This run uses the ASAP7 PDK with modified .lib files. The gates' delay, capacitance and power values were changed, so the results differ from those of the original ASAP7. The other PDK files (.lef, .gds, wire RC) are unchanged.

<file path="config.mk">
export PLATFORM = asap7
export DESIGN_NAME = datapath_control_unit_flat
export DESIGN_NICKNAME = d
export VERILOG_FILES = /design/src/rtl/datapath_control_unit_if.sv /design/src/rtl/datapath_control_unit.sv /design/src/flat_wrapper.sv
export SDC_FILE = /design/constraint.sdc
export NUM_CORES = 1
export LEC_CHECK = 0
export ABC_AREA = 1
export BUFFER_PORTS_ARGS = -buffer_cell BUFx3_ASAP7_75t_R
export CAP_MARGIN = 20
export CORE_UTILIZATION = 30
export CORNER = TC
export CTS_BUF_LIST = BUFx4_ASAP7_75t_R BUFx8_ASAP7_75t_R
export DETAILED_ROUTE_END_ITERATION = 7
export HOLD_SLACK_MARGIN = 12.0
export SLEW_MARGIN = 20
export SYNTH_ARGS = -nofsm -noshare
export SYNTH_HDL_FRONTEND = slang
export SYNTH_SLANG_ARGS = --single-unit
export TC_NLDM_LIB_FILES = /design/modified/asap7sc7p5t_AO_RVT_TT_nldm_211120.lib /design/modified/asap7sc7p5t_INVBUF_RVT_TT_nldm_220122.lib /design/modified/asap7sc7p5t_OA_RVT_TT_nldm_211120.lib /design/modified/asap7sc7p5t_SIMPLE_RVT_TT_nldm_211120.lib /design/modified/asap7sc7p5t_SEQ_RVT_TT_nldm_220123.lib
</file>
<file path="constraint.sdc">
# times in ps, capacitances in fF
create_clock -name clk -period 170 [get_ports clk]
set_input_delay 17 -clock clk [delete_from_list [all_inputs] [get_ports clk]]
set_output_delay 17 -clock clk [all_outputs]
set_load 5 [all_outputs]
</file>
<file path="src/rtl/datapath_control_unit_if.sv">
// Control-strobe bundle between the hardwired control unit and the 32-bit datapath.
// The master drives the strobes; the slave (datapath) supplies IR, CON_FF and Stop.
interface datapath_control_unit_if;
  logic [31:0] IR;
  logic        CON_FF;
  logic        Stop;

  logic        PCout, Zlowout, MDRout, InPortout;
  logic        MARin, Zin, PCin, MDRin, IRin, Yin;
  logic        Gra, Grb, Grc, Rin, Rout, BAout, Cout;
  logic        CONin, OutportIn;
  logic        Read, Write;
  logic [4:0]  ALU_Control;
  logic        Run;
  logic [3:0]  state_dbg;

  // Handshake: none. Every strobe is a level valid for exactly the current clk
  // cycle; the datapath acts on it at the next rising edge, with no back-pressure.
  modport master (
    input  IR, CON_FF, Stop,
    output PCout, Zlowout, MDRout, InPortout,
    output MARin, Zin, PCin, MDRin, IRin, Yin,
    output Gra, Grb, Grc, Rin, Rout, BAout, Cout,
    output CONin, OutportIn, Read, Write, ALU_Control, Run, state_dbg
  );

  modport slave (
    output IR, CON_FF, Stop,
    input  PCout, Zlowout, MDRout, InPortout,
    input  MARin, Zin, PCin, MDRin, IRin, Yin,
    input  Gra, Grb, Grc, Rin, Rout, BAout, Cout,
    input  CONin, OutportIn, Read, Write, ALU_Control, Run, state_dbg
  );
endinterface

</file>
<file path="src/rtl/datapath_control_unit.sv">
// Hardwired Moore control unit: steps the datapath through a 3-cycle fetch and
// an opcode-dependent execute sequence, decoding strobes from state and IR.
module datapath_control_unit #(
  parameter logic [4:0] ALU_ADD = 5'd3,
  parameter logic [4:0] ALU_INC = 5'd12
) (
  input  logic                      clk,
  input  logic                      clr,
  datapath_control_unit_if.master   bus
);

  typedef enum logic [3:0] {
    S_RST  = 4'd0,
    S_T0   = 4'd1,
    S_T1   = 4'd2,
    S_T2   = 4'd3,
    S_T3   = 4'd4,
    S_T4   = 4'd5,
    S_T5   = 4'd6,
    S_T6   = 4'd7,
    S_T7   = 4'd8,
    S_HALT = 4'd9
  } state_t;

  localparam logic [4:0] OP_LD   = 5'b00000;
  localparam logic [4:0] OP_LDI  = 5'b00001;
  localparam logic [4:0] OP_ST   = 5'b00010;
  localparam logic [4:0] OP_NEG  = 5'b10001;
  localparam logic [4:0] OP_NOT  = 5'b10010;
  localparam logic [4:0] OP_BR   = 5'b10011;
  localparam logic [4:0] OP_JR   = 5'b10100;
  localparam logic [4:0] OP_IN   = 5'b10110;
  localparam logic [4:0] OP_OUT  = 5'b10111;
  localparam logic [4:0] OP_HALT = 5'b11011;

  state_t     state_q, state_d;
  logic [4:0] opcode;
  logic       is_rtype, is_imm, is_negnot, is_addr;
  logic [3:0] exec_len;
  logic [3:0] step_idx;
  logic       in_exec, is_last;
  logic       unused_ir;

  assign opcode    = bus.IR[31:27];
  assign unused_ir = ^bus.IR[26:0];

  assign is_rtype  = (opcode >= 5'd3)  && (opcode <= 5'd11);
  assign is_imm    = (opcode >= 5'd12) && (opcode <= 5'd14);
  assign is_negnot = (opcode == OP_NEG) || (opcode == OP_NOT);
  assign is_addr   = (opcode == OP_LD) || (opcode == OP_LDI) || (opcode == OP_ST);

  // Number of execute cycles (T3 onward) for the instruction currently in IR.
  always_comb begin
    exec_len = 4'd1;
    if (is_rtype || is_imm || opcode == OP_LDI) exec_len = 4'd3;
    else if (is_negnot)                          exec_len = 4'd2;
    else if (opcode == OP_LD || opcode == OP_ST) exec_len = 4'd5;
    else if (opcode == OP_BR)                    exec_len = 4'd4;
  end

  assign in_exec  = (state_q >= S_T3) && (state_q <= S_T7);
  assign step_idx = state_q - S_T3;
  assign is_last  = in_exec && (step_idx == exec_len - 4'd1);

  // Stop only matters on the way into T0, so a running instruction always completes.
  always_comb begin
    state_d = state_q;
    unique case (state_q)
      S_RST:   state_d = bus.Stop ? S_HALT : S_T0;
      S_T0:    state_d = S_T1;
      S_T1:    state_d = S_T2;
      S_T2:    state_d = S_T3;
      S_HALT:  state_d = S_HALT;
      default: begin
        if (is_last) begin
          if (opcode == OP_HALT) state_d = S_HALT;
          else                   state_d = bus.Stop ? S_HALT : S_T0;
        end else begin
          state_d = state_t'(state_q + 4'd1);
        end
      end
    endcase
  end

  always_ff @(posedge clk) begin
    if (!clr) state_q <= S_RST;
    else      state_q <= state_d;
  end

  assign bus.state_dbg = state_q;

  always_comb begin
    bus.PCout       = 1'b0;
    bus.Zlowout     = 1'b0;
    bus.MDRout      = 1'b0;
    bus.InPortout   = 1'b0;
    bus.MARin       = 1'b0;
    bus.Zin         = 1'b0;
    bus.PCin        = 1'b0;
    bus.MDRin       = 1'b0;
    bus.IRin        = 1'b0;
    bus.Yin         = 1'b0;
    bus.Gra         = 1'b0;
    bus.Grb         = 1'b0;
    bus.Grc         = 1'b0;
    bus.Rin         = 1'b0;
    bus.Rout        = 1'b0;
    bus.BAout       = 1'b0;
    bus.Cout        = 1'b0;
    bus.CONin       = 1'b0;
    bus.OutportIn   = 1'b0;
    bus.Read        = 1'b0;
    bus.Write       = 1'b0;
    bus.ALU_Control = 5'd0;
    bus.Run         = (state_q >= S_T0) && (state_q <= S_T7);

    unique case (state_q)
      S_T0: begin
        bus.PCout = 1'b1; bus.MARin = 1'b1; bus.Zin = 1'b1;
        bus.ALU_Control = ALU_INC;
      end
      S_T1: begin
        bus.Zlowout = 1'b1; bus.PCin = 1'b1; bus.Read = 1'b1; bus.MDRin = 1'b1;
      end
      S_T2: begin
        bus.MDRout = 1'b1; bus.IRin = 1'b1;
      end
      default: begin
        if (is_rtype || is_imm) begin
          if (state_q == S_T3) begin
            bus.Grb = 1'b1; bus.Rout = 1'b1; bus.Yin = 1'b1;
          end else if (state_q == S_T4) begin
            bus.Grc  = is_rtype; bus.Rout = is_rtype; bus.Cout = is_imm;
            bus.ALU_Control = opcode; bus.Zin = 1'b1;
          end else if (state_q == S_T5) begin
            bus.Zlowout = 1'b1; bus.Gra = 1'b1; bus.Rin = 1'b1;
          end
        end else if (is_negnot) begin
          if (state_q == S_T3) begin
            bus.Grb = 1'b1; bus.Rout = 1'b1; bus.ALU_Control = opcode; bus.Zin = 1'b1;
          end else if (state_q == S_T4) begin
            bus.Zlowout = 1'b1; bus.Gra = 1'b1; bus.Rin = 1'b1;
          end
        end else if (is_addr) begin
          // ld/ldi/st share the effective-address computation (Rb or 0, plus C).
          if (state_q == S_T3) begin
            bus.Grb = 1'b1; bus.BAout = 1'b1; bus.Yin = 1'b1;
          end else if (state_q == S_T4) begin
            bus.Cout = 1'b1; bus.ALU_Control = ALU_ADD; bus.Zin = 1'b1;
          end else if (state_q == S_T5) begin
            bus.Zlowout = 1'b1;
            if (opcode == OP_LDI) begin
              bus.Gra = 1'b1; bus.Rin = 1'b1;
            end else begin
              bus.MARin = 1'b1;
            end
          end else if (state_q == S_T6) begin
            bus.MDRin = 1'b1;
            if (opcode == OP_LD) bus.Read = 1'b1;
            else begin
              bus.Gra = 1'b1; bus.Rout = 1'b1;
            end
          end else if (state_q == S_T7) begin
            if (opcode == OP_LD) begin
              bus.MDRout = 1'b1; bus.Gra = 1'b1; bus.Rin = 1'b1;
            end else begin
              bus.Write = 1'b1;
            end
          end
        end else if (opcode == OP_BR) begin
          if (state_q == S_T3) begin
            bus.Gra = 1'b1; bus.Rout = 1'b1; bus.CONin = 1'b1;
          end else if (state_q == S_T4) begin
            bus.PCout = 1'b1; bus.Yin = 1'b1;
          end else if (state_q == S_T5) begin
            bus.Cout = 1'b1; bus.ALU_Control = ALU_ADD; bus.Zin = 1'b1;
          end else if (state_q == S_T6) begin
            bus.Zlowout = bus.CON_FF; bus.PCin = bus.CON_FF;
          end
        end else if (state_q == S_T3) begin
          if (opcode == OP_JR) begin
            bus.Gra = 1'b1; bus.Rout = 1'b1; bus.PCin = 1'b1;
          end else if (opcode == OP_IN) begin
            bus.InPortout = 1'b1; bus.Gra = 1'b1; bus.Rin = 1'b1;
          end else if (opcode == OP_OUT) begin
            bus.Gra = 1'b1; bus.Rout = 1'b1; bus.OutportIn = 1'b1;
          end
        end
      end
    endcase
  end

endmodule

</file>
<file path="src/flat_wrapper.sv">
// flat-port wrapper written by rule: the top's interface ports become plain ports
module datapath_control_unit_flat 
#(
  parameter logic [4:0] ALU_ADD = 5'd3,
  parameter logic [4:0] ALU_INC = 5'd12
)
  (clk, clr, bus_IR, bus_CON_FF, bus_Stop, bus_PCout, bus_Zlowout, bus_MDRout, bus_InPortout, bus_MARin, bus_Zin, bus_PCin, bus_MDRin, bus_IRin, bus_Yin, bus_Gra, bus_Grb, bus_Grc, bus_Rin, bus_Rout, bus_BAout, bus_Cout, bus_CONin, bus_OutportIn, bus_Read, bus_Write, bus_ALU_Control, bus_Run, bus_state_dbg);
  datapath_control_unit_if bus_i ();
  input  logic clk;
  input  logic clr;
  input wire logic [$bits(bus_i.IR)-1:0] bus_IR;
  input wire logic [$bits(bus_i.CON_FF)-1:0] bus_CON_FF;
  input wire logic [$bits(bus_i.Stop)-1:0] bus_Stop;
  output wire logic [$bits(bus_i.PCout)-1:0] bus_PCout;
  output wire logic [$bits(bus_i.Zlowout)-1:0] bus_Zlowout;
  output wire logic [$bits(bus_i.MDRout)-1:0] bus_MDRout;
  output wire logic [$bits(bus_i.InPortout)-1:0] bus_InPortout;
  output wire logic [$bits(bus_i.MARin)-1:0] bus_MARin;
  output wire logic [$bits(bus_i.Zin)-1:0] bus_Zin;
  output wire logic [$bits(bus_i.PCin)-1:0] bus_PCin;
  output wire logic [$bits(bus_i.MDRin)-1:0] bus_MDRin;
  output wire logic [$bits(bus_i.IRin)-1:0] bus_IRin;
  output wire logic [$bits(bus_i.Yin)-1:0] bus_Yin;
  output wire logic [$bits(bus_i.Gra)-1:0] bus_Gra;
  output wire logic [$bits(bus_i.Grb)-1:0] bus_Grb;
  output wire logic [$bits(bus_i.Grc)-1:0] bus_Grc;
  output wire logic [$bits(bus_i.Rin)-1:0] bus_Rin;
  output wire logic [$bits(bus_i.Rout)-1:0] bus_Rout;
  output wire logic [$bits(bus_i.BAout)-1:0] bus_BAout;
  output wire logic [$bits(bus_i.Cout)-1:0] bus_Cout;
  output wire logic [$bits(bus_i.CONin)-1:0] bus_CONin;
  output wire logic [$bits(bus_i.OutportIn)-1:0] bus_OutportIn;
  output wire logic [$bits(bus_i.Read)-1:0] bus_Read;
  output wire logic [$bits(bus_i.Write)-1:0] bus_Write;
  output wire logic [$bits(bus_i.ALU_Control)-1:0] bus_ALU_Control;
  output wire logic [$bits(bus_i.Run)-1:0] bus_Run;
  output wire logic [$bits(bus_i.state_dbg)-1:0] bus_state_dbg;
  assign bus_i.IR = bus_IR;
  assign bus_i.CON_FF = bus_CON_FF;
  assign bus_i.Stop = bus_Stop;
  assign bus_PCout = bus_i.PCout;
  assign bus_Zlowout = bus_i.Zlowout;
  assign bus_MDRout = bus_i.MDRout;
  assign bus_InPortout = bus_i.InPortout;
  assign bus_MARin = bus_i.MARin;
  assign bus_Zin = bus_i.Zin;
  assign bus_PCin = bus_i.PCin;
  assign bus_MDRin = bus_i.MDRin;
  assign bus_IRin = bus_i.IRin;
  assign bus_Yin = bus_i.Yin;
  assign bus_Gra = bus_i.Gra;
  assign bus_Grb = bus_i.Grb;
  assign bus_Grc = bus_i.Grc;
  assign bus_Rin = bus_i.Rin;
  assign bus_Rout = bus_i.Rout;
  assign bus_BAout = bus_i.BAout;
  assign bus_Cout = bus_i.Cout;
  assign bus_CONin = bus_i.CONin;
  assign bus_OutportIn = bus_i.OutportIn;
  assign bus_Read = bus_i.Read;
  assign bus_Write = bus_i.Write;
  assign bus_ALU_Control = bus_i.ALU_Control;
  assign bus_Run = bus_i.Run;
  assign bus_state_dbg = bus_i.state_dbg;
  datapath_control_unit #(.ALU_ADD(ALU_ADD), .ALU_INC(ALU_INC)) u_core (.clk(clk), .clr(clr), .bus(bus_i));
endmodule
</file>
<file path="asap7_excerpts/config.mk">
# From asap7/config.mk (excerpt)
# The design's config.mk overrides what is set with ?=.
export DONT_USE_CELLS          = *x1p*_ASAP7* *xp*_ASAP7*
export DONT_USE_CELLS          += SDF* ICG*
export MIN_ROUTING_LAYER       ?= M2
export MIN_CLK_ROUTING_LAYER   ?= M4
export MAX_ROUTING_LAYER       ?= M7
</file>
<file path="asap7_excerpts/tech.lef">
# From asap7/lef/asap7_tech_1x_201209.lef (excerpt)
LAYER M2
  TYPE ROUTING ;
  DIRECTION HORIZONTAL ;
  WIDTH 0.018 ;
  PITCH 0.045 0.036 ;
END M2
LAYER M3
  TYPE ROUTING ;
  DIRECTION VERTICAL ;
  PITCH 0.036 ;
  WIDTH 0.018 ;
END M3
LAYER M4
  TYPE ROUTING ;
  DIRECTION HORIZONTAL ;
  PITCH 0.048 ;
  WIDTH 0.024 ;
END M4
LAYER M5
  TYPE ROUTING ;
  DIRECTION VERTICAL ;
  PITCH 0.048 ;
  WIDTH 0.024 ;
END M5
LAYER M6
  TYPE ROUTING ;
  DIRECTION HORIZONTAL ;
  PITCH 0.064 ;
  WIDTH 0.032 ;
END M6
LAYER M7
  TYPE ROUTING ;
  DIRECTION VERTICAL ;
  PITCH 0.064 ;
  WIDTH 0.032 ;
  TYPE ROUTING ;
  DIRECTION VERTICAL ;
END M7
# From asap7/lef/asap7sc7p5t_28_R_1x_220121a.lef (excerpt)
SITE asap7sc7p5t
  CLASS CORE ;
  SIZE 0.054 BY 0.270 ;
END asap7sc7p5t
</file>
<file path="asap7_excerpts/setRC.tcl">
# From asap7/setRC.tcl (excerpt)
# kohm/um and fF/um, for estimates until the routed wires are extracted.
set_layer_rc -layer M2 -resistance 4.62311E-02 -capacitance 1.84542E-01
set_layer_rc -layer M3 -resistance 3.63251E-02 -capacitance 1.53955E-01
set_layer_rc -layer M4 -resistance 2.03083E-02 -capacitance 1.89434E-01
set_layer_rc -layer M5 -resistance 1.93005E-02 -capacitance 1.71593E-01
set_layer_rc -layer M6 -resistance 1.18619E-02 -capacitance 1.76146E-01
set_layer_rc -layer M7 -resistance 1.25311E-02 -capacitance 1.47030E-01
set_wire_rc -signal -resistance 3.23151E-02 -capacitance 1.73323E-01
set_wire_rc -clock -resistance 5.13971E-02 -capacitance 1.44549E-01
</file>
<file path="asap7_excerpts/modified/cells.lib">
/* modified .lib: these are not the original PDK's values */
/* Excerpt of the modified library that the flow read. Cells: for some kinds of gate, the type with
   the most instances after synthesis of the first run. Some cells of the worst setup path after
   layout of the first run are included. Delay tables are given for some arcs of that path, cut to
   the rows and columns near its slews and loads. The other tables are samples, cut to their first
   index points. Units and nominal conditions, the same in each file, are given once. Everything
   else is left out. */
/* /design/modified/asap7sc7p5t_AO_RVT_TT_nldm_211120.lib (modified) */
library (asap7sc7p5t_AO_RVT_TT_nldm_211120) {
  delay_model : table_lookup;
  capacitive_load_unit (1,ff);
  leakage_power_unit : "1pW";
  time_unit : "1ps";
  voltage_unit : "1V";
  input_threshold_pct_fall : 50;
  input_threshold_pct_rise : 50;
  nom_voltage : 0.7;
  output_threshold_pct_fall : 50;
  output_threshold_pct_rise : 50;
  slew_lower_threshold_pct_fall : 10;
  slew_lower_threshold_pct_rise : 10;
  slew_upper_threshold_pct_fall : 90;
  slew_upper_threshold_pct_rise : 90;
  lu_table_template (delay_template_7x7_x1) {
    variable_1 : input_net_transition;
    variable_2 : total_output_net_capacitance;
  }
  power_lut_template (power_template_7x7_x1) {
    variable_1 : input_transition_time;
    variable_2 : total_output_net_capacitance;
  }
  cell (AOI21x1_ASAP7_75t_R) {
    area : 0.11664;
    leakage_power () {
      value : 86.3321;
    }
    pin (Y) {
      direction : output;
      function : "(!A1 * !B) + (!A2 * !B)";
      timing () {
        related_pin : "A1";
        timing_sense : negative_unate;
        timing_type : combinational;
        cell_rise (delay_template_7x7_x1) {
          index_1 ("5, 10");
          index_2 ("0.36, 0.72");
          values ( \
            "6.08575, 7.22387", \
            "7.01468, 8.142" \
          );
        }
      }
      internal_power () {
        related_pin : "B";
        when : "(!A1 * !A2)";
        rise_power (power_template_7x7_x1) {
          index_1 ("5, 10, 20");
          index_2 ("0.36, 0.72");
          values ( \
            "0.304388, 0.309125", \
            "0.297494, 0.303385", \
            "0.29718, 0.297107" \
          );
        }
      }
    }
    pin (A1) {
      direction : input;
      capacitance : 0.979018;
    }
    pin (A2) {
      direction : input;
      capacitance : 0.847694;
    }
    pin (B) {
      direction : input;
      capacitance : 0.998246;
    }
  }
}
/* /design/modified/asap7sc7p5t_INVBUF_RVT_TT_nldm_220122.lib (modified) */
library (asap7sc7p5t_INVBUF_RVT_TT_nldm_211120) {
  lu_table_template (delay_template_7x7_x1) {
    variable_1 : input_net_transition;
    variable_2 : total_output_net_capacitance;
  }
  cell (BUFx6f_ASAP7_75t_R) {
    area : 0.1458;
    leakage_power () {
      value : 298.769;
    }
    pin (Y) {
      direction : output;
      function : "A";
      timing () {
        related_pin : "A";
        timing_sense : positive_unate;
        timing_type : combinational;
        cell_fall (delay_template_7x7_x1) {
          index_1 ("10, 20");
          index_2 ("2.88, 5.76, 11.52");
          values ( \
            "16.4478, 18.5407, 22.0443", \
            "19.7722, 21.8354, 25.3394" \
          );
        }
      }
    }
    pin (A) {
      direction : input;
      capacitance : 0.986353;
    }
  }
  cell (INVx1_ASAP7_75t_R) {
    area : 0.04374;
    leakage_power () {
      value : 37.8575;
    }
    pin (Y) {
      direction : output;
      function : "!A";
    }
    pin (A) {
      direction : input;
      capacitance : 0.576533;
    }
  }
  cell (INVx6_ASAP7_75t_R) {
    area : 0.11664;
    pin (Y) {
      direction : output;
      function : "!A";
      timing () {
        related_pin : "A";
        timing_sense : negative_unate;
        timing_type : combinational;
        cell_rise (delay_template_7x7_x1) {
          index_1 ("20, 40");
          index_2 ("5.76, 11.52");
          values ( \
            "11.4214, 15.4586", \
            "15.338, 20.9173" \
          );
        }
      }
    }
    pin (A) {
      direction : input;
      capacitance : 3.23867;
    }
  }
}
/* /design/modified/asap7sc7p5t_OA_RVT_TT_nldm_211120.lib (modified) */
library (asap7sc7p5t_OA_RVT_TT_nldm_211120) {
  lu_table_template (delay_template_7x7_x1) {
    variable_1 : input_net_transition;
    variable_2 : total_output_net_capacitance;
  }
  cell (OAI21x1_ASAP7_75t_R) {
    area : 0.11664;
    leakage_power () {
      value : 99.4604;
    }
    pin (Y) {
      direction : output;
      function : "(!A1 * !A2) + (!B)";
      timing () {
        related_pin : "A1";
        timing_sense : negative_unate;
        timing_type : combinational;
        cell_rise (delay_template_7x7_x1) {
          index_1 ("5, 10");
          index_2 ("0.72, 1.44");
          values ( \
            "7.95533, 10.1497", \
            "9.12342, 11.3398" \
          );
        }
      }
    }
    pin (A1) {
      direction : input;
      capacitance : 1.03453;
    }
    pin (A2) {
      direction : input;
      capacitance : 0.885822;
    }
    pin (B) {
      direction : input;
      capacitance : 1.16314;
    }
  }
}
/* /design/modified/asap7sc7p5t_SIMPLE_RVT_TT_nldm_211120.lib (modified) */
library (asap7sc7p5t_SIMPLE_RVT_TT_nldm_211120) {
  lu_table_template (delay_template_7x7_x1) {
    variable_1 : input_net_transition;
    variable_2 : total_output_net_capacitance;
  }
  power_lut_template (power_template_7x7_x1) {
    variable_1 : input_transition_time;
    variable_2 : total_output_net_capacitance;
  }
  cell (AND2x4_ASAP7_75t_R) {
    area : 0.1458;
    leakage_power () {
      value : 194.722;
    }
    pin (Y) {
      direction : output;
      function : "(A * B)";
      timing () {
        related_pin : "A";
        timing_sense : positive_unate;
        timing_type : combinational;
        cell_rise (delay_template_7x7_x1) {
          index_1 ("5, 10, 20");
          index_2 ("2.88, 5.76");
          values ( \
            "22.6828, 26.9585", \
            "24.1242, 28.4084", \
            "26.8221, 31.0895" \
          );
        }
      }
    }
    pin (A) {
      direction : input;
      capacitance : 0.767115;
    }
    pin (B) {
      direction : input;
      capacitance : 0.739813;
    }
  }
  cell (NAND2x1_ASAP7_75t_R) {
    area : 0.08748;
    leakage_power () {
      value : 103.096;
    }
    pin (Y) {
      direction : output;
      function : "(!A) + (!B)";
      internal_power () {
        related_pin : "B";
        rise_power (power_template_7x7_x1) {
          index_1 ("5, 10, 20");
          index_2 ("0.72, 1.44, 2.88");
          values ( \
            "0.236552, 0.245962, 0.253583", \
            "0.227246, 0.234618, 0.243146", \
            "0.21804, 0.223649, 0.232146" \
          );
        }
      }
    }
    pin (A) {
      direction : input;
      capacitance : 0.990183;
    }
    pin (B) {
      direction : input;
      capacitance : 0.990331;
    }
  }
  cell (NAND2x2_ASAP7_75t_R) {
    area : 0.1458;
    pin (Y) {
      direction : output;
      function : "(!A) + (!B)";
      timing () {
        related_pin : "A";
        timing_sense : negative_unate;
        timing_type : combinational;
        cell_rise (delay_template_7x7_x1) {
          index_1 ("10, 20, 40");
          index_2 ("2.88, 5.76, 11.52");
          values ( \
            "10.3474, 14.4141, 22.3379", \
            "12.8961, 16.9298, 24.8728", \
            "17.4455, 22.1394, 30.166" \
          );
        }
      }
    }
    pin (A) {
      direction : input;
      capacitance : 1.92205;
    }
    pin (B) {
      direction : input;
      capacitance : 2.03952;
    }
  }
  cell (NOR2x1_ASAP7_75t_R) {
    area : 0.08748;
    leakage_power () {
      value : 96.8341;
    }
    pin (Y) {
      direction : output;
      function : "(!A * !B)";
      internal_power () {
        related_pin : "B";
        rise_power (power_template_7x7_x1) {
          index_1 ("5, 10, 20");
          index_2 ("0.72, 1.44, 2.88");
          values ( \
            "0.269136, 0.27441, 0.2782", \
            "0.260603, 0.268719, 0.27097", \
            "0.254744, 0.259069, 0.263874" \
          );
        }
      }
    }
    pin (A) {
      direction : input;
      capacitance : 0.991346;
    }
    pin (B) {
      direction : input;
      capacitance : 1.00701;
    }
  }
  cell (NOR2x2_ASAP7_75t_R) {
    area : 0.1458;
    pin (Y) {
      direction : output;
      function : "(!A * !B)";
      timing () {
        related_pin : "B";
        timing_sense : negative_unate;
        timing_type : combinational;
        cell_fall (delay_template_7x7_x1) {
          index_1 ("10, 20, 40");
          index_2 ("2.88, 5.76, 11.52");
          values ( \
            "7.90813, 11.2203, 17.6673", \
            "10.1626, 13.6113, 20.0179", \
            "13.4242, 17.9131, 24.8931" \
          );
        }
      }
    }
    pin (A) {
      direction : input;
      capacitance : 1.91148;
    }
    pin (B) {
      direction : input;
      capacitance : 2.03032;
    }
  }
  cell (OR3x1_ASAP7_75t_R) {
    area : 0.08748;
    leakage_power () {
      value : 78.0413;
    }
    pin (Y) {
      direction : output;
      function : "(A) + (B) + (C)";
    }
    pin (A) {
      direction : input;
      capacitance : 0.573764;
    }
    pin (B) {
      direction : input;
      capacitance : 0.53647;
    }
    pin (C) {
      direction : input;
      capacitance : 0.536748;
    }
  }
  cell (OR4x1_ASAP7_75t_R) {
    area : 0.10206;
    pin (Y) {
      direction : output;
      function : "(A) + (B) + (C) + (D)";
      timing () {
        related_pin : "D";
        timing_sense : positive_unate;
        timing_type : combinational;
        cell_fall (delay_template_7x7_x1) {
          index_1 ("5, 10, 20");
          index_2 ("0.72, 1.44");
          values ( \
            "32.2731, 35.8554", \
            "33.1624, 36.7337", \
            "34.8031, 38.3927" \
          );
        }
      }
    }
    pin (A) {
      direction : input;
      capacitance : 0.57829;
    }
    pin (B) {
      direction : input;
      capacitance : 0.535299;
    }
    pin (C) {
      direction : input;
      capacitance : 0.531344;
    }
    pin (D) {
      direction : input;
      capacitance : 0.550215;
    }
  }
  cell (XOR2x2_ASAP7_75t_R) {
    area : 0.16038;
    leakage_power () {
      value : 165.114;
    }
    pin (Y) {
      direction : output;
      function : "(A * !B) + (!A * B)";
      timing () {
        related_pin : "A";
        timing_sense : positive_unate;
        timing_type : combinational;
        when : "!B";
        cell_rise (delay_template_7x7_x1) {
          index_1 ("5, 10, 20");
          index_2 ("1.44, 2.88");
          values ( \
            "16.5741, 19.385", \
            "17.442, 20.251", \
            "19.0514, 21.8472" \
          );
        }
      }
    }
    pin (A) {
      direction : input;
      capacitance : 0.893212;
    }
    pin (B) {
      direction : input;
      capacitance : 0.94287;
    }
  }
}
/* /design/modified/asap7sc7p5t_SEQ_RVT_TT_nldm_220123.lib (modified) */
library (asap7sc7p5t_SEQ_RVT_TT_nldm_220123) {
  lu_table_template (delay_template_7x7) {
    variable_1 : input_net_transition;
    variable_2 : total_output_net_capacitance;
  }
  cell (DFFHQNx1_ASAP7_75t_R) {
    area : 0.2916;
    leakage_power () {
      value : 149.329;
    }
    pin (QN) {
      direction : output;
      function : "IQN";
      timing () {
        related_pin : "CLK";
        timing_sense : non_unate;
        timing_type : rising_edge;
        cell_fall (delay_template_7x7) {
          index_1 ("10, 20, 40");
          index_2 ("2.88, 5.76, 11.52");
          values ( \
            "39.444, 47.5214, 60.9286", \
            "41.5703, 49.6497, 63.0616", \
            "45.2284, 53.3091, 66.731" \
          );
        }
      }
    }
    pin (CLK) {
      direction : input;
      capacitance : 0.446252;
    }
    pin (D) {
      direction : input;
      capacitance : 0.525293;
    }
    ff (IQN,IQNN) {
      clocked_on : "CLK";
      next_state : "!D";
    }
  }
}
</file>
Results with the modified .lib:
=== Use of the excerpt's cells after synthesis of the first run ===
{| class="wikitable"
|+ Instances and area
! library cell !! count !! area (µm²)
|-
| NOR2x1 || 28 || 2.449
|-
| INVx1 || 23 || 1.006
|-
| NAND2x1 || 20 || 1.750
|-
| AOI21x1 || 14 || 1.633
|-
| OR3x1 || 7 || 0.612
|-
| BUFx6f || 6 || 0.875
|-
| OAI21x1 || 6 || 0.700
|-
| NAND2x2 || 5 || 0.729
|-
| DFFHQNx1 || 4 || 1.166
|-
| NOR2x2 || 4 || 0.583
|-
| XOR2x2 || 3 || 0.481
|-
| OR4x1 || 2 || 0.204
|-
| AND2x4 || 1 || 0.146
|-
| other types (18) || 41 || 4.476
|-
| all cells || 164 || 16.811
|}

=== Worst setup path after layout of the first run, arc by arc ===
Loads are pin plus wire capacitance. Wire resistance can move a delay away from a plain table lookup.

* Path kind: register to output
* Clock arrival at the launching flip-flop: 40.8 ps

{| class="wikitable"
|+ Arc by arc
! library cell !! arc !! edge in and out !! wire delay to the input (ps) !! slew at the input (ps) !! load capacitance (fF) !! arc delay (ps)
|-
| DFFHQNx1 || CLK to QN || rise to fall || 0.0 || 10.0 || 4.85 || 44.6
|-
| INVx6 || A to Y || fall to rise || 0.8 || 33.0 || 4.05 || 12.4
|-
| NOR2x2 || B to Y || rise to fall || 0.4 || 13.5 || 4.10 || 9.8
|-
| NAND2x2 || A to Y || fall to rise || 0.7 || 15.8 || 3.73 || 12.9
|-
| OR3x1 || A to Y || rise to rise || 0.5 || 16.7 || 2.83 || 22.4
|-
| NAND2x1 || B to Y || rise to fall || 0.3 || 25.5 || 0.63 || 7.3
|-
| OR4x1 || D to Y || fall to fall || 0.0 || 8.0 || 1.11 || 34.7
|-
| BUFx6f || A to Y || fall to fall || 0.1 || 14.7 || 5.11 || 19.4
|}

* Data arrival time: 207.3 ps
* Data required time: 153.0 ps
* Slack: -54.3 ps

Results with the modified .lib:
==> reports/summary.md, run 1 <==
The flow ran to the end, but the final reports show violations. The final reports fail on setup timing. The startpoint-to-endpoint class of the critical path is reg2out.

The mean cell area of the mapped netlist was 0.103 um^2. The final standard cell utilization of the core was 0.587. Site row count: 27.

The critical path arrival came out at 207 ps. After detailed routing, the total wire length is 473 um. The number of flip-flops in the largest register is 4, and the final antenna-violating net count is 0. The path class of the tightest hold or removal check is in2reg. The worst-case IR drop observed on VDD is 9.56 mV. The analysis attributes to cell leakage a power of 33.2 nW. The tools report the final setup skew as 0.555 ps. Summed over all nets, wire length on M4 after detailed routing comes to 30 um.

The logic depth of the worst register-to-register path works out to 11. At the end of the flow, the number of nets in the layout was 316. The maximum fanout encountered on the critical timing path came out at 5.

Before antenna repair, the detailed router went through 3 iterations. The die is 9.49 um wide. Counting I/O delays and the setup requirement, the final critical path takes 224 ps. Synthesis inferred 4 register bits. The first global-routing pass estimated 762 um of wire.

For this run the aggregate overflow at the end of global routing stands at 0. TritonCTS built the clock tree. The number of clock buffers added by TritonCTS is 3. The fraction of registers with async set/reset works out to 0. The measured slew at the worst slew-check pin was 37.9 ps. Overall die height: 9.49 um.

After detailed routing, the average wire length per cell comes to 1.42 um. Timing would allow up to 4460 MHz. In this run, placement finished with an instance count of 310. The worst-case setup margin in the final layout was -54.3 ps.

The worst hold path stage count is 4. The element type at the critical path start is a register. The cell count after synthesis was 164. Most used flip-flop cell after synthesis: DFFHQNx1_ASAP7_75t_R.

Summing every instance area after synthesis gives 16.8 um^2. STA puts the critical path data required time at 153 ps. Detailed routing placed a total of 236 um of wire on M3. The cell at the root of the clock tree was BUFx4_ASAP7_75t_R. Clock-pin slew was measured on the worst setup and hold paths at 10 ps. For this run, the slowest stage of the critical path takes 45 ps.

The final non-filler cell total came out at 332. Setup violations remaining at the end of the flow were counted as 27. The repair_antennas step left the layout with diodes totalling 0. The distinct cell type count of the synthesized netlist was 31; the number of pins with negative max-slew slack in the final report was 0. The register-to-register setup slack is 1 ps. The logs give 7 for the pin count of the biggest net entering global routing and 0.309 for the starting density of the core. When the netlist entered floorplanning its net count stood at 200. The clock passes through at most 2 buffers. In this run the worst setup path begins at u_core.bus.state_dbg[3]. Fill cells in the final layout number 255. The tools report the endpoint class of the critical path as a primary output. In this run, the number of DRC markers left after iteration 0 of detailed routing was 13. Relative to the synthesized area, the layout overhead comes to 89.8%.

For the total of warnings raised by yosys, the log shows 1. The endpoint identified for the worst register-to-register timing path is u_core.bus.state_dbg[1]. For this design, the sink count on the clock tree is 4.

Walking the worst path, the cells encountered are INVx6, NOR2x2, NAND2x2, OR3x1, NAND2x1, OR4x1, BUFx6f. Pin placement for this block handled 67 I/O pins. The tools report the combined global-route utilization of all metal layers as 0.0663.

Across all layers, the routed design uses 1,796 vias. The tools report the startpoint of the worst register-to-register path as u_core.bus.state_dbg[2]. The hold violation count in the final report came out at 0.

Clock latency on the worst-skew pair, taken at its later pin, is 41 ps. The logs give 1 for the CTS H-tree depth and 372 um for the post-DP HPWL. After detailed routing, the number of vias per cell comes to 5.41. The sequential share of the synthesized area came out at 0.0694. The worst slew margin relative to its limit was 0.881. Before CTS, the worst setup slack after placement is -21.2 ps. The DRC violation count after routing is 0, and the number of global-route vias before repair is 1,702.

Setup repair after global routing could not meet its margin everywhere. The routed length on M2 was 184 um; the count of buffers inserted at the top-level ports was 39. The global placement routability congestion was 0.515. The tools report the area of the die as 90.0 um^2. Critical-path cell with the highest stage delay: DFFHQNx1_ASAP7_75t_R.

The fraction of final layout cells with drive strength greater than 1 was 0.619. The share of the clock period used by the worst path came out at 1.32. The tools report the placeable core area as 54.3 um^2. Power density over cell area: 32,900 nW/um^2.

Following the worst setup path forward leads to its endpoint at bus_Rout. The tool flagged a number of max-cap violations equal to 0.
==> critical path: cells and delay by family (launching register included) <==
family        cells  cell delay, ps
buf+inv           2              32
flops             1              45
simple gates      5              87
==> per-stage QoR <==
step                area, um^2  setup TNS [ps]  hold slack, ps  power, mW
floorplan                 17.2           -67.5            22.8      0.507
global placement          26.9            -247            39.2      0.780
detailed placement        26.9            -272            39.5      0.782
CTS                       30.9           -1141            13.2       1.02
global route              31.9           -1286            13.1       1.08
finish                    31.9           -1135            12.1       1.05
==> per-layer routing <==
layer,track usage,up-vias,part of all wire
M2,0.148,937,0.39
M6,0,0,0
M7,0,-,0
M1,-,744,-
M5,0.0202,0,0.044
M4,0.00965,28,0.063
M3,0.140,87,0.50
==> synth_stat cells, types with 2 or more instances <==
| master | n | area [um^2] |
|---|---|---|
| AOI211x1_ASAP7_75t_R | 2 | 0.350 |
| AOI21x1_ASAP7_75t_R | 14 | 1.63 |
| XOR2x2_ASAP7_75t_R | 3 | 0.481 |
| NOR2x2_ASAP7_75t_R | 4 | 0.583 |
| OR4x1_ASAP7_75t_R | 2 | 0.204 |
| BUFx6f_ASAP7_75t_R | 6 | 0.875 |
| NAND3x1_ASAP7_75t_R | 5 | 0.802 |
| DFFHQNx1_ASAP7_75t_R | 4 | 1.17 |
| NOR2x1_ASAP7_75t_R | 28 | 2.45 |
| NAND2x1_ASAP7_75t_R | 20 | 1.75 |
| INVx2_ASAP7_75t_R | 5 | 0.292 |
| AO21x1_ASAP7_75t_R | 10 | 0.875 |
| OR3x1_ASAP7_75t_R | 7 | 0.612 |
| OA21x2_ASAP7_75t_R | 2 | 0.204 |
| INVx4_ASAP7_75t_R | 2 | 0.175 |
| BUFx4f_ASAP7_75t_R | 2 | 0.233 |
| NOR3x1_ASAP7_75t_R | 3 | 0.481 |
| NAND2x2_ASAP7_75t_R | 5 | 0.729 |
| INVx1_ASAP7_75t_R | 23 | 1.01 |
| OAI21x1_ASAP7_75t_R | 6 | 0.700 |
==> layout make-up <==
cell class / count / area (um^2) / share of cell area
multi-input cells: 119 / 13.6 / 0.425
inverters: 31 / 1.74 / 0.0544
repair buffers: 121 / 13.5 / 0.423
well taps: 54 / 1.57 / 0.0493
clock buffers: 3 / 0.306 / 0.00959
flip-flops and latches: 4 / 1.21 / 0.0379
==> report_power, final <==
part / switching [mW] / leakage [nW] / internal, mW
Combinational: 0.346 / 32.2 / 0.550
Sequential: 0.0247 / 0.688 / 0.0679
Clock: 0.0127 / 0.261 / 0.0502
==> placed cells by master, fill, tap and decap left out <==
cell | netlist | final
AND2x4_ASAP7_75t_R | 1 | 2
AND3x1_ASAP7_75t_R | 1 | 1
AND5x1_ASAP7_75t_R | 1 | 1
AO21x1_ASAP7_75t_R | 10 | 8
AO21x2_ASAP7_75t_R | 0 | 2
AO22x2_ASAP7_75t_R | 1 | 1
AOI211x1_ASAP7_75t_R | 2 | 2
AOI21x1_ASAP7_75t_R | 14 | 14
AOI22x1_ASAP7_75t_R | 1 | 1
BUFx12f_ASAP7_75t_R | 0 | 3
BUFx2_ASAP7_75t_R | 1 | 3
BUFx3_ASAP7_75t_R | 1 | 72
BUFx4_ASAP7_75t_R | 0 | 3
BUFx4f_ASAP7_75t_R | 2 | 2
BUFx6f_ASAP7_75t_R | 6 | 41
DFFHQNx1_ASAP7_75t_R | 4 | 1
DFFHQNx2_ASAP7_75t_R | 0 | 3
INVx1_ASAP7_75t_R | 23 | 17
INVx2_ASAP7_75t_R | 5 | 8
INVx3_ASAP7_75t_R | 1 | 3
INVx4_ASAP7_75t_R | 2 | 1
INVx5_ASAP7_75t_R | 0 | 1
INVx6_ASAP7_75t_R | 0 | 1
NAND2x1_ASAP7_75t_R | 20 | 17
NAND2x2_ASAP7_75t_R | 5 | 8
NAND3x1_ASAP7_75t_R | 5 | 4
NAND3x2_ASAP7_75t_R | 0 | 1
NOR2x1_ASAP7_75t_R | 28 | 22
NOR2x2_ASAP7_75t_R | 4 | 10
NOR3x1_ASAP7_75t_R | 3 | 3
OA21x2_ASAP7_75t_R | 2 | 2
OA22x2_ASAP7_75t_R | 1 | 1
OAI21x1_ASAP7_75t_R | 6 | 6
OR3x1_ASAP7_75t_R | 7 | 7
OR3x2_ASAP7_75t_R | 1 | 1
OR4x1_ASAP7_75t_R | 2 | 2
XOR2x2_ASAP7_75t_R | 3 | 3
==> cells by family (layout without fill, tap and decap cells) <==
kind of cell | Yosys count | after routing | share of synthesized area
xor gates and xnor gates | 3 | 3 | 0.0286
AOI/OAI and AO/OA | 37 | 37 | 0.250
DFF | 4 | 4 | 0.0694
and+or+nand+nor | 79 | 79 | 0.485
buffers and inverters | 41 | 155 | 0.167
==> how the worst min path moves through the flow <==
stage	slack (ps)	from	end
2_1_floorplan	23	clr	u_core.bus.state_dbg[0]
3_3_place_gp	39	bus_Stop	u_core.bus.state_dbg[3]
3_5_place_dp	40	bus_Stop	u_core.bus.state_dbg[3]
4_1_cts	13	clr	u_core.bus.state_dbg[0]
5_1_grt	13	bus_Stop	u_core.bus.state_dbg[3]
6_report	12	clr	u_core.bus.state_dbg[0]
==> repair_timing <==
action | 4_1_cts | 5_1_grt
resized for setup | 56 | 17
hold buffers | 3 | 0
hold endpoints to repair | 4 | 0
pin swaps | 21 | 14
endpoints found under the setup margin | 30 | 31
setup buffers | 13 | 9
Power figures use the tool's default switching activity.
==> run 2, diff against run 1 <==
--- a/config.mk
+++ b/config.mk
@@ -8,6 +8,7 @@
 export ABC_AREA = 1
 export BUFFER_PORTS_ARGS = -buffer_cell BUFx3_ASAP7_75t_R
 export CAP_MARGIN = 20
+export CORE_MARGIN = 1.2
 export CORE_UTILIZATION = 30
 export CORNER = TC
 export CTS_BUF_LIST = BUFx4_ASAP7_75t_R BUFx8_ASAP7_75t_R
==> constraint.sdc (replaced) <==
# times in ps, capacitances in fF
create_clock -name clk -period 170 [get_ports clk]
set_input_delay 42.5 -clock clk [delete_from_list [all_inputs] [get_ports clk]]
set_output_delay 42.5 -clock clk [all_outputs]
set_load 5 [all_outputs]
Results with the modified .lib:
==> run 2 against run 1 <==
  * The run still ends with setup timing unresolved
  * Sequential cell count unchanged
  * Critical path depth increased by 2
  * Routed wire length decreased by 4.4%
  * Power increased by 15%
  * Combinational power increased by 19%
  * Clock skew increased by 0.079 ps
  * Global-route usage decreased by 0.85 points
  * First-iteration DRC count decreased by 62%
  * Hold slack improved by 8.8 ps
  * Critical path type unchanged
==> reports/summary.md, run 2 (synthesized netlist as in run 1, its figures left out) <==
Number of inserted filler cells in the final layout: 264 (was 255). Most common cell after layout, fill and taps aside: BUFx3_ASAP7_75t_R (unchanged). The logs give -1936 ps (was -1135 ps) for the total negative slack and 0.616 (was 0.587) for the final standard cell utilization of the core.

The maximum fanout encountered on the critical timing path works out to 4 (was 5). The flow ran to the end, but the final reports show violations. The TritonCTS buffer count is 3 (unchanged), and the number of placed cells counting well taps is 316 (was 310). The logs give 0.403 mW (was 0.383 mW) for the reported net switching power and 746 um (was 762 um) for the first-pass GRT wire length. The first-pass iteration count of the detailed router was 2 (was 3); the proportion of total power due to net switching was 0.332 (was 0.365). The clock insertion delay at the later pin of the skew report was 40 ps (was 41 ps); the site row count was 27 (unchanged).

The cell area reported after detailed placement was 27.5 um^2 (was 26.9 um^2). Startpoint-to-endpoint class of the critical path: reg2out (unchanged). The number of pins with negative max-slew slack in the final report came out at 0 (unchanged).

The logs give 0.892 (was 0.881) for the worst slew margin relative to its limit and 2 (unchanged) for the clock tree buffer depth. The wire length per cell after detailed routing was 1.36 um (was 1.42 um). Share of the clock period used by the worst path: 1.49 (was 1.32). The type of the worst min-delay path was in2reg (unchanged). The number of max-cap violations is 0 (unchanged), and the hold violation count in the final report is 0 (unchanged). The internal portion of total power is 0.809 mW (was 0.668 mW). The tools report the endpoint class of the critical path as a primary output (unchanged). The number of flip-flops in the largest register came out at 4 (unchanged). For the antenna diode count, the log shows 0 (unchanged).

Setup repair after global routing could not meet its margin everywhere. The worst hold slack across all endpoints was 20.9 ps (was 12.1 ps); the horizontal die dimension was 9.89 um (was 9.49 um). The power density over cell area is 36,500 nW/um^2 (was 32,900 nW/um^2). The tools report the clock network fraction of design power as 0.050 (was 0.060). The clock-pin transition on the worst setup and hold timing paths was 9 ps (was 10 ps); the DRC violation count after routing was 0 (unchanged).

Relative contribution of sequential cells to total power: 0.067 (was 0.088). The combined global-route utilization of all metal layers was 0.0577 (was 0.0663); the static power due to leakage was 35.2 nW (was 33.2 nW). The final setup violation count was 31 (was 27). The layout overhead on the synthesized area was 97.7% (was 89.8%). The M3 wire length came out at 219 um (was 236 um). The number of clock sinks was 4 (unchanged). The data required time at the worst endpoint is 128 ps (was 153 ps). The tools report the final setup skew as 0.635 ps (was 0.555 ps). The tools report the cell at the root of the clock tree as BUFx4_ASAP7_75t_R (unchanged). The number of violations reported at the end of detailed-routing iteration 0 came out at 5 (was 13). The via count normalized by instance count was 5.22 (was 5.41); the hold-fix buffer count after cts was 0 (was 3).

The total via count after detailed routing is 1,739 (was 1,796). The run gives 0.529 (was 0.515) as the global placement routability congestion. The final antenna-violating net count came out at 0 (unchanged). The final non-filler cell total was 333 (was 332). The fraction of final layout cells with drive strength greater than 1 works out to 0.649 (was 0.619).

The run gives 1,664 (was 1,702) as the number of global-route vias before repair. TritonCTS built the clock tree. The run gives -62.9 ps (was -21.2 ps) as the worst setup slack after placement. The pin count of the biggest net entering global routing came out at 8 (was 7).

The tools report the critical path arrival as 211 ps (was 207 ps). For the final design area excluding fillers, the log shows 33.2 um^2 (was 31.9 um^2). The overall die height came out at 9.89 um (was 9.49 um). The post-route total power came out at 1.21 mW (was 1.05 mW). The logs give 0.312 (was 0.309) for the starting density of the core and 9.20 mV (was 9.56 mV) for the worst ir drop on vdd. The wire length on M4 is 34 um (was 30 um). The tools report the count of pins on the block boundary as 67 (unchanged). Element type at the critical path start: a register (unchanged). Violations in the final reports: setup timing (unchanged). The tools report the fraction of power consumed by combinational cells as 0.883 (was 0.852). The worst-case setup margin in the final layout was -83.2 ps (was -54.3 ps). The tools report the CTS H-tree depth as 1 (unchanged). The net count of the finished layout is 317 (was 316), and the post-DP HPWL is 376 um (was 372 um).

The logs give 3950 MHz (was 4460 MHz) for the top achievable clock speed and 0 (unchanged) for the total congestion overflow after global routing. The area of the die is 97.7 um^2 (was 90.0 um^2). The highest metal layer with signal wires is M5 (unchanged). The final critical-path required period was 253 ps (was 224 ps). Placeable core area: 53.9 um^2 (was 54.3 um^2). The routed length on M2 is 184 um (unchanged). Highest-count cells in the layout ignoring fill and taps: BUFx3_ASAP7_75t_R, BUFx6f_ASAP7_75t_R, NOR2x1_ASAP7_75t_R (unchanged). The measured slew at the worst slew-check pin works out to 34.6 ps (was 37.9 ps). The sum of routed wire length over all layers is 452 um (was 473 um), and the count of buffers inserted at the top-level ports is 39 (unchanged).
## run 2: power groups by stage
stage | logic (mW) | clock network (mW) | registers (mW)
final | 1.07 | 0.0605 | 0.0813
after CTS | 0.948 | 0.0606 | 0.0805
after floorplan | 0.455 | 0 | 0.0700
after global placement | 0.736 | 0 | 0.0816
after global routing | 1.10 | 0.0629 | 0.0823
after detailed placement | 0.736 | 0 | 0.0817
## run 2: routing by layer
layer / vias up / track usage
M6: 0 / 0
M7: - / 0
M4: 23 / 0.0127
M1: 746 / -
M5: 0 / 0.0137
M3: 98 / 0.114
M2: 872 / 0.138
## run 2: final timing paths
kind | start | endpoint | slack, ps | depth (start not counted)
worst min-delay path | clr | u_core.bus.state_dbg[2] | 21 | 3
worst max-delay path | u_core.bus.state_dbg[1] | bus_Rout | -83 | 9
worst max register to register | u_core.bus.state_dbg[1] | u_core.bus.state_dbg[3] | 4 | 10
worst min register to register | u_core.bus.state_dbg[1] | u_core.bus.state_dbg[2] | 73 | 4
## run 2: area by class of cell
class | instances | area (um^2) | area share
Tap cell | 54 | 1.57 | 0.0474
Multi-Input combinational cell | 119 | 13.8 | 0.415
Inverter | 31 | 1.88 | 0.0566
Clock buffer | 3 | 0.306 | 0.00921
Timing Repair Buffer | 122 | 14.5 | 0.436
Sequential cell | 4 | 1.18 | 0.0355
## run 2: worst max-delay path, stage by stage (launching register included)
cell and delay (ps):
DFFHQNx1_ASAP7_75t_R 37, BUFx6f_ASAP7_75t_R 21, INVx5_ASAP7_75t_R 8, NOR2x1_ASAP7_75t_R 7, INVx2_ASAP7_75t_R 11, NOR2x2_ASAP7_75t_R 10
INVx3_ASAP7_75t_R 9, NOR2x2_ASAP7_75t_R 9, OR4x1_ASAP7_75t_R 35, BUFx6f_ASAP7_75t_R 20
## run 2: what timing repair did
action | 4_1_cts | 5_1_grt
pin swaps | 17 | 8
gates cloned | 0 | 0
setup buffers | 7 | 12
resized for setup | 69 | 25
endpoints found under the setup margin | 34 | 34
==> run 3, diff against run 2 <==
--- a/config.mk
+++ b/config.mk
@@ -5,15 +5,17 @@
 export SDC_FILE = /design/constraint.sdc
 export NUM_CORES = 1
 export LEC_CHECK = 0
-export ABC_AREA = 1
 export BUFFER_PORTS_ARGS = -buffer_cell BUFx3_ASAP7_75t_R
 export CAP_MARGIN = 20
+export CELL_PAD_IN_SITES_DETAIL_PLACEMENT = 0
+export CELL_PAD_IN_SITES_GLOBAL_PLACEMENT = 1
 export CORE_MARGIN = 1.2
 export CORE_UTILIZATION = 30
 export CORNER = TC
 export CTS_BUF_LIST = BUFx4_ASAP7_75t_R BUFx8_ASAP7_75t_R
 export DETAILED_ROUTE_END_ITERATION = 7
 export HOLD_SLACK_MARGIN = 12.0
+export PLACE_DENSITY_LB_ADDON = 0.1
 export SLEW_MARGIN = 20
 export SYNTH_ARGS = -nofsm -noshare
 export SYNTH_HDL_FRONTEND = slang
Results with the modified .lib:
==> run 3 against run 2 <==
  * Design area shrank 16%
  * Critical path type unchanged
  * The flow still finishes with violations (setup timing)
  * Die area shrank 7.3%
  * Sequential share of layout area grew 0.67 points
  * Highest routed layer unchanged
  * Sequential power shrank 19%
==> reports/summary.md, run 3 <==
The run finished, with violations left. Violations in the final reports: setup timing (unchanged). The total of warnings raised by yosys was 1 (unchanged).

Startpoint of the most critical setup path: u_core.bus.state_dbg[2] (was u_core.bus.state_dbg[1]). For the total negative slack, the log shows -3011 ps (was -1936 ps). The tools report the worst-case setup margin in the final layout as -127 ps (was -83.2 ps). The number of clock sinks was 4 (unchanged).

The count of buffers inserted at the top-level ports came out at 39 (unchanged). The tools report the antenna diode count as 0 (unchanged). The tools report the total congestion overflow after global routing as 0 (unchanged). The final setup violation count was 35 (was 31); the DRC violation count after routing was 0 (unchanged). The most used flip-flop cell after synthesis was DFFHQNx1_ASAP7_75t_R (unchanged). The final critical-path required period was 297 ps (was 253 ps).

Highest-count cells in the layout ignoring fill and taps: BUFx3_ASAP7_75t_R, BUFx6f_ASAP7_75t_R, AND3x1_ASAP7_75t_R (was BUFx3_ASAP7_75t_R, BUFx6f_ASAP7_75t_R, NOR2x1_ASAP7_75t_R). The wire length on M4 was 49 um (was 34 um); the net count of the finished layout was 275 (was 317). The net count after synthesis is 184 (was 200), and the combined global-route utilization of all metal layers is 0.0658 (was 0.0577). The hold violation count in the final report is 0 (unchanged), and the area of the mapped netlist is 15.2 um^2 (was 16.8 um^2). The pin count of the biggest net entering global routing is 12 (was 8). For the number of inserted filler cells in the final layout, the log shows 284 (was 264). Largest cells by area after synthesis: AND3x1_ASAP7_75t_R, DFFHQNx1_ASAP7_75t_R, AND2x2_ASAP7_75t_R (was NOR2x1_ASAP7_75t_R, NAND2x1_ASAP7_75t_R, AOI21x1_ASAP7_75t_R). The mean cell area of the mapped netlist is 0.103 um^2 (about the same), and the share of the clock period used by the worst path is 1.75 (was 1.49). The number of flip-flops in the largest register works out to 4 (unchanged). The most common cell after layout, fill and taps aside is BUFx3_ASAP7_75t_R (unchanged). For the routed length on M2, the log shows 202 um (was 184 um). The tools report the first-pass GRT wire length as 778 um (was 746 um). The measured slew at the worst slew-check pin was 33.7 ps (was 34.6 ps). Endpoint class of the critical path: a primary output (unchanged).

The final design area excluding fillers came out at 27.9 um^2 (was 33.2 um^2). For the cell area reported after detailed placement, the log shows 23.4 um^2 (was 27.5 um^2). Logic depth of the worst register-to-register path: 8 (was 10). The logs give 0.585 (was 0.616) for the final standard cell utilization of the core and 67 (unchanged) for the count of pins on the block boundary.

The wire length per cell after detailed routing is 1.74 um (was 1.36 um). Setup repair after global routing could not meet its margin everywhere. The run gives 254 ps (was 211 ps) as the critical path arrival.

The via count normalized by instance count was 6.17 (was 5.22). The tools report the element type at the critical path start as a register (unchanged). The clock-pin transition on the worst setup and hold timing paths is 9 ps (about the same).

Worst ir drop on vdd: 6.22 mV (was 9.20 mV). The data required time at the worst endpoint was 128 ps (about the same). The type of the worst min-delay path is in2reg (unchanged).

Hold path startpoint: clr (unchanged). The tools report the sequential share of the synthesized area as 0.0768 (was 0.0694). The layout overhead on the synthesized area was 84.0% (was 97.7%); the top-area cell type share of the netlist area was 0.0921 (was 0.146). Clock tree buffer depth: 2 (unchanged). The tools report the cell at the root of the clock tree as BUFx4_ASAP7_75t_R (unchanged). The cell count after synthesis is 148 (was 164).

For the distinct cell type count of the synthesized netlist, the log shows 29 (was 31). The number of max-cap violations is 0 (unchanged). Startpoint of the worst register-to-register path: u_core.bus.state_dbg[2] (was u_core.bus.state_dbg[1]). Dominant cell type by area after synthesis: AND3x1_ASAP7_75t_R (was NOR2x1_ASAP7_75t_R). The sum of routed wire length over all layers came out at 500 um (was 452 um). The number of global-route vias before repair came out at 1,635 (was 1,664). The first-pass iteration count of the detailed router is 2 (unchanged). The final antenna-violating net count was 0 (unchanged). Most frequently used cell type in the post-synthesis netlist: AND3x1_ASAP7_75t_R (was NOR2x1_ASAP7_75t_R).

The logs give 400 um (was 376 um) for the post-DP HPWL and 0.895 (was 0.892) for the worst slew margin relative to its limit. The CTS H-tree depth was 1 (unchanged). The worst hold path stage count was 2 (was 3). The number of pins with negative max-slew slack in the final report is 0 (unchanged). The fraction of registers with async set/reset came out at 0 (unchanged). The site row count is 25 (was 27), and the horizontal die dimension is 9.52 um (was 9.89 um). The fraction of final layout cells with drive strength greater than 1 was 0.713 (was 0.649); the power density over cell area was 30,500 nW/um^2 (was 36,500 nW/um^2).

For the total via count after detailed routing, the log shows 1,772 (was 1,739). For the starting density of the core, the log shows 0.318 (was 0.312). The tools report the global placement routability congestion as 0.516 (was 0.529). The area of the die is 90.6 um^2 (was 97.7 um^2).

TritonCTS built the clock tree. The number of synthesized register bits was 4 (unchanged). The number of violations reported at the end of detailed-routing iteration 0 is 16 (was 5), and the final setup skew is 0.486 ps (was 0.635 ps). The tools report the worst setup slack after placement as -99.3 ps (was -62.9 ps). The TritonCTS buffer count is 3 (unchanged), and the placeable core area is 47.7 um^2 (was 53.9 um^2).

The maximum fanout encountered on the critical timing path works out to 3 (was 4). Static power due to leakage: 27.8 nW (was 35.2 nW). Top achievable clock speed: 3370 MHz (was 3950 MHz).

Startpoint-to-endpoint class of the critical path: reg2out (unchanged). Most used standard cells in the synthesized netlist: AND3x1_ASAP7_75t_R, AND2x2_ASAP7_75t_R, BUFx2_ASAP7_75t_R (was NOR2x1_ASAP7_75t_R, INVx1_ASAP7_75t_R, NAND2x1_ASAP7_75t_R). The hold-fix buffer count after cts came out at 0 (unchanged). Overall die height: 9.52 um (was 9.89 um). The clock insertion delay at the later pin of the skew report was 40 ps (about the same); the M3 wire length was 236 um (was 219 um).
-- run 3: cell types whose count changed after synthesis, sizes merged, moves of 6 or more --
| cell | previous run | this run |
|---|---|---|
| NAND2 | 25 | 2 |
| OAI21 | 6 | 0 |
| AOI21 | 14 | 5 |
| INV | 31 | 11 |
| AND3 | 1 | 16 |
| OA211 | 0 | 6 |
| OR2 | 0 | 9 |
| NOR2 | 32 | 7 |
| BUF | 10 | 20 |
| AND4 | 0 | 9 |
| AND2 | 2 | 13 |
-- run 3: where the power goes --
part	internal (mW)	switching, mW	total, mW
sequential	0.0589	0.00710	0.0660
clock	0.0501	0.00948	0.0595
combinational	0.489	0.239	0.728
total	0.598	0.256	0.854
-- run 3: what timing repair did --
| action | 4_1_cts | 5_1_grt |
|---|---|---|
| endpoints found under the setup margin | 35 | 35 |
| resized for setup | 67 | 11 |
| setup buffers | 10 | 6 |
| pin swaps | 21 | 16 |
-- run 3: metrics by stage --
| step | power, mW | std cells | hold slack (ps) |
|---|---|---|---|
| after global placement | 0.603 | 271 | 69.5 |
| after global routing | 0.875 | 287 | 30.3 |
| final | 0.854 | 287 | 29.9 |
| after detailed placement | 0.605 | 271 | 69.4 |
| after CTS | 0.820 | 282 | 29.0 |
| after floorplan | 0.413 | 148 | 56.5 |
-- run 3: final timing paths --
kind / endpoint / slack, ps
max: bus_Rin / -127
min: u_core.bus.state_dbg[2] / 30
max reg2reg: u_core.bus.state_dbg[3] / -44
min reg2reg: u_core.bus.state_dbg[0] / 108
-- run 3: logic make-up (layout without fill, tap and decap cells) --
kind of cell | Yosys count | count (layout) | synth area share
xor+xnor | 3 | 3 | 0.0317
compound gates | 40 | 40 | 0.311
simple gates | 70 | 70 | 0.423
flops | 4 | 4 | 0.0768
buf+inv | 31 | 120 | 0.157
-- run 3: layer usage --
layer / GRT usage / part of all wire
M2: 0.155 / 0.40
M3: 0.139 / 0.47
M4: 0.0105 / 0.098
M5: 0.0104 / 0.022
M6: 0 / 0
M7: 0 / 0
-- run 3: critical path, stage by stage, from the launching register on --
cell                  delay [ps]
DFFHQNx2_ASAP7_75t_R          46
INVx8_ASAP7_75t_R              8
AND4x1_ASAP7_75t_R            39
AND3x1_ASAP7_75t_R            35
AND4x1_ASAP7_75t_R            46
OR2x6_ASAP7_75t_R             24
BUFx12f_ASAP7_75t_R           15
-- run 3: layout make-up --
type	instances	area [um^2]	share of cell area
Clock buffer	3	0.306	0.0110
Timing Repair Buffer	106	11.9	0.427
Sequential cell	4	1.18	0.0423
Multi-Input combinational cell	113	12.4	0.444
Inverter	11	0.671	0.0240
Tap cell	50	1.46	0.0522
